[config.mk]
export PLATFORM = asap7
export DESIGN_NAME = updown_counter_param
export DESIGN_NICKNAME = d
export VERILOG_FILES = /design/src/rtl/updown_counter_param.sv
export SDC_FILE = /design/constraint.sdc
export NUM_CORES = 1
export LEC_CHECK = 0
export BUFFER_PORTS_ARGS = -buffer_cell BUFx2_ASAP7_75t_R
export CAP_MARGIN = 10
export CORE_MARGIN = 1
export CORE_UTILIZATION = 43
export CORNER = WC
export DETAILED_ROUTE_END_ITERATION = 8
export HOLD_SLACK_MARGIN = 15.0
export PLACE_DENSITY = 0.75
export SLEW_MARGIN = 20
export SYNTH_ARGS = -nofsm -noshare
export SYNTH_HDL_FRONTEND = slang
export SYNTH_SLANG_ARGS = --single-unit
[constraint.sdc]
# times in ps, capacitances in fF
create_clock -name clk -period 250 [get_ports clk]
set_input_delay 0 -clock clk [delete_from_list [all_inputs] [get_ports clk]]
set_output_delay 0 -clock clk [all_outputs]
set_load 1 [all_outputs]
[src/rtl/updown_counter_param.sv]
// Parametrised up/down counter with prescaler, wrap/saturate ends, parallel load,
// terminal-count pulse and a registered direction digit ('U'/'d') for the lab board.
module updown_counter_param #(
    parameter int WIDTH    = 4,
    parameter int MAX_VAL  = 2**WIDTH - 1,
    parameter bit SATURATE = 1'b0,
    parameter int DIV      = 1
) (
    input  logic             clk,
    input  logic             rst,
    input  logic             en,
    input  logic             up,
    input  logic             load,
    input  logic [WIDTH-1:0] load_val,
    output logic [WIDTH-1:0] out,
    output logic             tc,
    output logic [7:0]       dir_seg,
    output logic             seg_com
);

    localparam int               PRE_W    = (DIV > 1) ? $clog2(DIV) : 1;
    localparam logic [WIDTH-1:0] MAXV     = WIDTH'(MAX_VAL);
    localparam logic [PRE_W-1:0] PRE_LAST = PRE_W'(DIV - 1);
    localparam logic [7:0]       SEG_U    = 8'b0011_1110;
    localparam logic [7:0]       SEG_D    = 8'b0011_1101;

    logic [PRE_W-1:0] pre;
    logic [PRE_W-1:0] pre_nxt;
    logic [WIDTH-1:0] out_nxt;
    logic             tc_nxt;
    logic             step;

    // Loaded values above the terminal value are clamped so out never leaves 0..MAX_VAL.
    function automatic logic [WIDTH-1:0] clamp_load(input logic [WIDTH-1:0] v);
        return (v > MAXV) ? MAXV : v;
    endfunction

    // Returns {terminal, next value}; range ends are compared explicitly, never via overflow.
    function automatic logic [WIDTH:0] step_val(input logic [WIDTH-1:0] v, input logic dir_up);
        logic [WIDTH-1:0] nv;
        logic             term;
        term = 1'b0;
        if (dir_up) begin
            if (v >= MAXV) begin
                term = 1'b1;
                nv   = SATURATE ? MAXV : '0;
            end else begin
                nv = v + WIDTH'(1);
            end
        end else begin
            if (v == '0) begin
                term = 1'b1;
                nv   = SATURATE ? '0 : MAXV;
            end else begin
                nv = v - WIDTH'(1);
            end
        end
        return {term, nv};
    endfunction

    assign step = en && (pre == PRE_LAST);

    always_comb begin
        out_nxt = out;
        pre_nxt = pre;
        tc_nxt  = 1'b0;
        if (load) begin
            out_nxt = clamp_load(load_val);
            pre_nxt = '0;
        end else if (en) begin
            pre_nxt = step ? '0 : pre + PRE_W'(1);
            if (step) begin
                {tc_nxt, out_nxt} = step_val(out, up);
            end
        end
    end

    always_ff @(posedge clk) begin
        dir_seg <= up ? SEG_U : SEG_D;
        if (!rst) begin
            out <= up ? '0 : MAXV;
            pre <= '0;
            tc  <= 1'b0;
        end else begin
            out <= out_nxt;
            pre <= pre_nxt;
            tc  <= tc_nxt;
        end
    end

    assign seg_com = 1'b1;

endmodule
==> results of run 1 <==
[worst min-delay path by stage]
stage               startpoint                 end  slack [ps]  depth (start not counted)
detailed placement          up  dir_seg[1]$_DFF_P_          25                          1
global route               rst    out[0]$_DFFE_PP_          21                          3
finish                     rst    out[0]$_DFFE_PP_          22                          3
CTS                        rst    out[0]$_DFFE_PP_          21                          3
global placement            up  dir_seg[1]$_DFF_P_          25                          1
floorplan                   up  dir_seg[1]$_DFF_P_         -16                          0
[cells by family (layout without fill, tap and decap cells)]
logic type                Yosys count  after routing
AOI/OAI and AO/OA                  14             14
xor gates and xnor gates            2              2
buffers and inverters              19             56
DFF                                 8              8
other                               2              7
and+or+nand+nor                    19             19
[cells in the final DEF, fill, tap and decap left out, drive strengths merged]
master and count:
AND2 1, AND3 2, AND4 2, AO21 2
AO221 1, AO32 2, AOI211 2, AOI221 1
BUF 45, DFFHQN 8, INV 11, NAND2 2
NOR2 1, NOR3 1, OA21 2, OA211 1
OAI21 3, OR2 2, OR3 4, OR4 3
OR5 1, TIEHI 5, TIELO 2, XNOR2 2
[worst reg2reg max path: stages, from the launching register on]
cell	delay (ps)
DFFHQNx1	102
INVx2	27
OR5x1	73
OAI21x1	15
AND4x1	47
[report_power, final]
group	switching, mW	internal, mW	leakage (nW)
Combinational	0.0146	0.0187	93.0
Clock	0.0105	0.00955	2.83
Sequential	0.00208	0.0326	23.7
[routing by layer]
| layer | vias up | routed length, µm | GRT usage, % |
|---|---|---|---|
| M1 | 293 | - | - |
| M2 | 369 | 57 | 10.81 |
| M3 | 53 | 85 | 12.49 |
| M4 | 15 | 23 | 3.630 |
| M5 | 0 | 10 | 3.361 |
| M6 | 0 | 0 | 0 |
| M7 | - | 0 | 0 |
[state kept, by name (all words and copies together) (netlist names)]
signal and cells:
out 4, dir_seg 2, pre 1, tc 1
[what timing repair did]
action / in CTS / in global routing
setup buffers: 1 / 0
resized for setup: 0 / 3
endpoints found under the hold margin: 7 / 0
pin swaps: 7 / 2
cloned: 0 / 0
hold buffers: 13 / 0
endpoints found under the setup margin: 5 / 7
[cell type report]
cell class	count	area (µm²)	share of cell area (%)
clock buffers	3	0.2187	1.918
inverters	11	0.5540	4.859
repair buffers	42	3.149	27.62
flip-flops and latches	8	2.333	20.46
multi-input cells	35	3.966	34.78
well taps	30	0.8748	7.673
tie cells	7	0.3062	2.685
[metrics by stage]
step | utilization [%] | instance area, µm² | std cells | worst slack, ps | setup TNS, ps
after global routing | 67.71 | 11.40 | 136 | -38.45 | -211.6
final | 67.71 | 11.40 | 136 | -33.76 | -173.8
after detailed placement | 59.83 | 10.07 | 119 | -38.08 | -140.3
after CTS | 67.19 | 11.31 | 136 | -31.98 | -157.5
after global placement | 59.83 | 10.07 | 119 | -34.83 | -124.4
after floorplan | - | 7.815 | 69 | -39.56 | -122.9
==> flow_results.org, run 1 <==
** Outcome
- Status :: complete, but fails checks
- The checks that failed: setup timing.

** Place
- Port Buffer Count :: 15
- Half-perimeter wire length of the detailed placement result :: 127.1 µm
- Last weighted congestion value of the routability-driven placer :: 0.5203

** Cells and area
- Share of layout cells above drive strength 1 :: 53.77%
- Area added between synthesis and finish :: 50.10%
- After the last flow step, the layout net total stands at 117.
- Layout filler cell count :: 104
- The number of antenna diodes in the final layout is 0.

** STA
- Worst slew margin relative to its limit :: 78.32%
- Min cycle time layout :: 283.8 ps
- RSZ-0062 raised after global routing :: true
- Final critical-path share of the clock period :: 113.5%
- Based on the critical path, the design can be clocked at up to 3.524 GHz.
- Number of setup violations in the final report :: 6
- Setup slack on the critical path of the routed design comes to -33.76 ps.
- Between clock sinks in the finished design, the worst skew comes to 3.570 ps.
- Actual slew at the worst max-slew pin :: 69.37 ps
- The final hold violation count was 0.
- Hold Worst Slack :: 21.73 ps
- The max-slew violation count came to 0.

** Critical path
- The largest individual stage delay along the critical path comes from the cell DFFHQNx1.
- Startpoint of the lowest-slack register-to-register path :: out[1]$_DFFE_PP_
- Crit. End Element :: flip-flop
- Tracing the worst setup path back leads to its startpoint at out[1]$_DFFE_PP_.
- Cell count along the critical path :: 4
- STA classifies the critical path startpoint as a flip-flop.
- Data required, critical path :: 286 ps
- The cell family contributing the most delay on the critical path is simple AND/OR/NAND/NOR gates.
- The most critical setup path has its endpoint at tc$_SDFF_PP0_.
- Kind of critical path :: flip-flop to flip-flop
- In this run the register-to-register setup slack is -34 ps.
- On the worst path, the slowest cell contributes a delay of 102 ps.
- The number of buffers and inverters on the critical path is 1.
- Walking the worst path, the cells encountered are INVx2, OR5x1, OAI21x1, AND4x1.
- Cell depth of the worst flop-to-flop path :: 4
- Top fanout value on the critical path :: 4
- WP data arrival :: 319 ps
- Reg-to-reg endpoint :: tc$_SDFF_PP0_

** Yosys
- Yosys attributes the largest share of cell area to DFFHQNx1 31%, BUFx2 6.7%, AOI211x1 4.6%.
- For this run, the number of Yosys warnings is 1.
- Most common cell in the netlist :: DFFHQNx1
- Largest family of logic cells by synthesized area :: simple AND/OR/NAND/NOR gates
- For this run, asynchronously set or reset flops after synthesis account for 0%.
- Top cell type's share of synthesized area :: 30.71%
- The synthesized netlist devotes 23.42% of its cell area to compound gates.
- After Yosys synthesis, XOR and XNOR cells account for 4.223% of the synthesized area.
- The synthesized netlist devotes 0% of its cell area to adder and majority cells.
- In this run, synthesis produced a sequential element count of 8.
- Fraction of the mapped netlist area in simple logic gates :: 24.57%
- In the synthesized netlist, the number of instances is 64.
- After synthesis, flip-flops and latches occupy 30.71% of the total area.
- Main flop type after synthesis :: DFFHQNx1
- Mean Syn Cell Area :: 0.1187 µm²
- Syn Std Cell Area :: 7.596 µm²
- Cell types with the highest counts after synthesis :: 8 x DFFHQNx1, 7 x BUFx2, 7 x INVx1
- The synthesized design spends more area on one cell type than any other, namely DFFHQNx1.
- Synthesis instantiated 28 different standard cells from the library.

** CTS
- Buffer cell driving the clock tree root :: BUFx2
- Number of buffers added by the clock tree synthesis step :: 3
- Clock insertion delay at the later pin of the skew report :: 56 ps
- Clock edge transition at the registers on the reported setup and hold paths :: 26 ps
- CTS tree :: built
- Clock buffer depth :: 2
- Number of H-tree levels :: 1
- Clock sink count :: 8

** Power
- The analysis attributes to cell leakage a power of 119.5 nW.
- The completed layout was analyzed and its total power is 0.08807 mW.
- Power spread over the standard cell area amounts to 7725 mW/mm².
- Largest vdd supply drop :: 1.826 mV

** Die
- Full die area :: 38.48 µm²
- Core region area :: 16.84 µm²
- # rows :: 15
- Die Y-Extent :: 6.203 µm
- The initial utilization of the core area, before any placement, comes to 45.11%.
- Die extent in x :: 6.203 µm
- Number of top-level pins :: 23

** Hold path
- In this run the worst hold path is classified as input pin to flip-flop.

** Route
- The detailed router finished its first iteration with 8 violations.
- For this run, design rule violations remaining after detail routing come to 0.
- DR WL/cell :: 1.294 µm
- Summing over every cut layer, the via total after detailed routing is 730.
- The routed design has 176 µm of wire.
- The detail route stage leaves a number of antenna-violating nets equal to 0.
- In the routed layout, each cell is associated on average with a via count of 5.368.
- Router iterations before antenna repair :: 2

** Global route
- The number of global-route vias before repair is 723.
- After global routing the overflow that remains totals 0.
- Global routing consumed, over all layers together, 6.162% of the routing resources.
- Entering global routing, the biggest net connects 10 pins.
- First-pass GRT wire length :: 282 µm

** Job
- Max-cap viol count :: 0
(Power assumes the default switching activity.)
==> run 2: changes to the inputs <==
--- a/config.mk
+++ b/config.mk
@@ -7,12 +7,14 @@
 export LEC_CHECK = 0
 export BUFFER_PORTS_ARGS = -buffer_cell BUFx2_ASAP7_75t_R
 export CAP_MARGIN = 10
-export CORE_MARGIN = 1
+export CORE_MARGIN = 1.2
 export CORE_UTILIZATION = 43
 export CORNER = WC
 export DETAILED_ROUTE_END_ITERATION = 8
+export GPL_ROUTABILITY_DRIVEN = 0
 export HOLD_SLACK_MARGIN = 15.0
 export PLACE_DENSITY = 0.75
+export SKIP_CTS_REPAIR_TIMING = 1
 export SLEW_MARGIN = 20
 export SYNTH_ARGS = -nofsm -noshare
 export SYNTH_HDL_FRONTEND = slang
==> run 2 against run 1 <==
  * Setup slack got worse by 9.3 ps
  * Hold slack got worse by 1.9 ps
  * Critical path depth did not move
  * Non-clock buffer count did not move
  * Register-to-register slack got worse by 9 ps
  * Routed wire length rose by 1.7%
  * Utilization rose by 0.35 points
  * Clock power fell by 3%
  * Design area rose by 0.51%
  * Combinational power rose by 3%
  * The flow still finishes with violations (setup timing)
  * Count of clock-buffer cells in the layout did not move
  * Largest power group unchanged
==> flow_results.org, run 2 (synthesized netlist as in run 1, its figures left out) <==
** Cells and area
- Area added between synthesis and finish :: 50.87%
- Diode count :: 0 (unchanged)
- The multi-input logic area was 3.966 µm² (unchanged).
- The final layout net count came to 117 (unchanged).
- Fin area :: 11.46 µm² (+0.51%)
- Largest register by flop count :: out
- The count of fill cells added during filler insertion came to 93 (-11%).
- Leaving out fill and tap cells, the most frequent cell in the layout is BUFx2.
- Leaving out fill and tap cells, the most frequent cells in the layout are 39 x BUFx2, 8 x DFFHQNx1, 7 x INVx1.
- The layout cell share with drive strength beyond 1 was 53.77% (unchanged).
- In the final layout, the registers with the most flip-flops are out x4, dir_seg x2.
- Number of flip-flops under the largest register name :: 4 (unchanged)
- The area used by sequential logic in the layout was 2.333 µm² (unchanged).

** Place
- The detailed placement HPWL was 131.8 µm (+3.7%).
- The count of input and output buffers was 15 (unchanged).
- DP Area :: 10.07 µm² (unchanged)
- The minimum setup slack after placement came to -36.34 ps (+1.734 ps).

** Route
- The wire length on M4 came to 18 µm (-22%).
- The detailed router's first-iteration violation count is 9 (+1).
- M2 layer wirelength in the final routing :: 61 µm (+7.0%)
- Vias per std cell :: 5.096 (-5.1%)
- Total length of routed M3 wires :: 88 µm (+3.5%)
- The detailed-route via count was 693 (-5.1%).
- The total length of routed wires came to 179 µm (+1.7%).
- DR WL/cell :: 1.316 µm (+1.7%)
- Router iterations before antenna repair :: 4 (+2)
- The number of nets with antenna violations after detailed routing is 0 (unchanged).
- The number of design rule violations left after detail routing is 0 (unchanged).

** Critical path
- The worst path required time is 283 ps (-3 ps).
- Launch point of the worst path :: out[2]$_DFFE_PP_
- The number of cells on the worst reg-to-reg path came to 4 (unchanged).
- The endpoint identified for the worst register-to-register timing path is out[3]$_DFFE_PP_.
- The largest incremental delay on the critical path was 96 ps (-6 ps).
- STA classifies the critical path startpoint as a flip-flop.
- Setup slack of the most critical reg-to-reg path :: -43 ps (-9 ps)
- In this run the critical register-to-register path is launched from out[2]$_DFFE_PP_.
- Top fanout value on the critical path :: 4 (unchanged)
- The kind of cell with the highest combined delay along the critical path is flip-flops.
- The critical path goes through INVx1, OR4x1, AO32x1, AOI221x1.
- The setup path with the least slack is of type flip-flop to flip-flop.
- WP data arrival :: 326 ps (+7 ps)
- Slowest library cell on the worst path :: DFFHQNx1
- Buffers plus inverters on the worst setup path :: 1 (unchanged)
- Crit. End Element :: flip-flop

** STA
- The time the final worst path needs with I/O delays and setup was 293.1 ps (+9.317 ps).
- The share of the clock period used by the worst path was 117.2% (+3.7 points).
- Setup repair after global routing could not meet its margin everywhere.
- The final hold violation count is 0 (unchanged).
- Worst Skew :: 4.424 ps (+0.8540 ps)
- F_max :: 3.412 GHz (-3.2%)
- Number of setup violations in the final report :: 6 (unchanged)
- The max-slew violation count was 0 (unchanged).
- Worst slew margin relative to its limit :: 78.58% (+0.25 points)
- The worst-margin pin slew came to 68.56 ps (-0.8092 ps).
- Hold Worst Slack :: 19.79 ps (-1.945 ps)
- The final worst setup slack came to -43.08 ps (-9.317 ps).

** CTS
- The clock input transition at the sequential cells of the worst setup and hold paths was 25 ps (about the same).
- Clock sink count :: 8 (unchanged)
- The number of clock buffers inserted by TritonCTS came to 3 (unchanged).
- Clock buffer depth :: 2 (unchanged)
- TritonCTS built the clock tree.
- Clock insertion delay at the later pin of the skew report :: 56 ps (about the same)
- Buffer cell driving the clock tree root :: BUFx2
- The maximum level of the CTS H-tree is 1 (unchanged).

** Die
- The die outline height was 6.603 µm (+6.4%).
- The number of I/O pins came to 23 (unchanged).
- # rows :: 15 (unchanged)
- The die area came to 43.60 µm² (+13%).
- The die boundary width was 6.603 µm (+6.4%).
- Core region area :: 16.84 µm² (unchanged)
- The effective utilization at floorplan is 45.11% (unchanged).

** Power
- The sequential share of power is 39.3% (about the same).
- The cell-internal power was 0.06172 mW (+1.6%).
- Static leakage :: 121.5 nW (+1.7%)
- Power per cell area :: 7734 mW/mm² (+0.12%)
- The fraction of power consumed by the clock network was 21.9% (-0.9 points).
- Combinational share of power :: 38.8% (+0.9 points)
- The maximum vdd ir drop is 3.117 mV (+71%).
- NetSw :: 0.02678 mW (-1.4%)
- The proportion of total power due to net switching came to 30.22% (-0.64 points).

** Global route
- Congestion Overflow GR :: 0 (unchanged)
- First-pass GRT wire length :: 257 µm (-8.9%)
- The aggregate global-route resource usage was 4.758% (-1.4 points).
- Via count of the first global-routing pass :: 638 (-12%)
- Largest net degree at the start of global routing :: 10 (unchanged)

** Outcome
- The flow ran to the end, but the final reports show violations.
- Violations in the final reports :: setup timing

** Hold path
- Type of the most critical hold path :: input pin to flip-flop
- The hold-critical path depth was 3 (unchanged).
- For hold timing, the worst endpoint is out[0]$_DFFE_PP_.
- The startpoint identified for the worst hold timing path is rst.

** Job
- Max-cap viol count :: 0 (unchanged)
run 2: cell count changes in the layout (fill, tap and decap cells not counted):
| cell | previous run | this run |
|---|---|---|
| BUFx2 | 43 | 39 |
| BUFx3 | 1 | 5 |
run 2: per-layer routing:
layer | up-vias | GRT usage, % | share of wire, %
M7 | - | 0 | 0
M6 | 0 | 0 | 0
M5 | 0 | 2.923 | 5.0
M4 | 13 | 2.547 | 10
M3 | 45 | 8.408 | 49
M2 | 342 | 9.647 | 34
M1 | 293 | - | -
run 2: worst register-to-register path, stage delays in order (launching register included):
cell	delay [ps]
DFFHQNx1	96
INVx1	32
OR4x1	67
AO32x1	51
AOI221x1	27
run 2: final cells by class:
class                           instances  share of cell area, %
Inverter                               11                  4.835
Multi-Input combinational cell         35                  34.61
Sequential cell                         8                  20.36
Clock buffer                            3                  1.908
Tie cell                                7                  2.672
Tap cell                               30                  7.634
Timing Repair Buffer                   42                  27.99
run 2: power groups by stage:
stage | clock network, mW | registers, mW | logic [mW]
floorplan | 0 | 0.0359 | 0.0189
global placement | 0 | 0.0356 | 0.0289
detailed placement | 0 | 0.0357 | 0.0290
CTS | 0.0198 | 0.0348 | 0.0292
global route | 0.0209 | 0.0351 | 0.0360
finish | 0.0194 | 0.0349 | 0.0343
run 2: through the flow:
step	setup TNS (ps)	util [%]	std cells	power, mW
final	-170.1	68.05	136	0.08863
after detailed placement	-137.8	59.83	119	0.06471
after global placement	-125.8	59.83	119	0.06456
after floorplan	-122.9	-	69	0.05478
after CTS	-141.8	61.13	122	0.08381
after global routing	-221.8	68.05	136	0.09197
run 2: worst max-delay path by stage:
stage                             to  slack, ps  cells past startpoint
floorplan              tc$_SDFF_PP0_        -40                      4
global placement       tc$_SDFF_PP0_        -35                      4
detailed placement     tc$_SDFF_PP0_        -36                      4
CTS                 out[3]$_DFFE_PP_        -39                      4
global route        out[3]$_DFFE_PP_        -51                      4
finish              out[3]$_DFFE_PP_        -43                      4
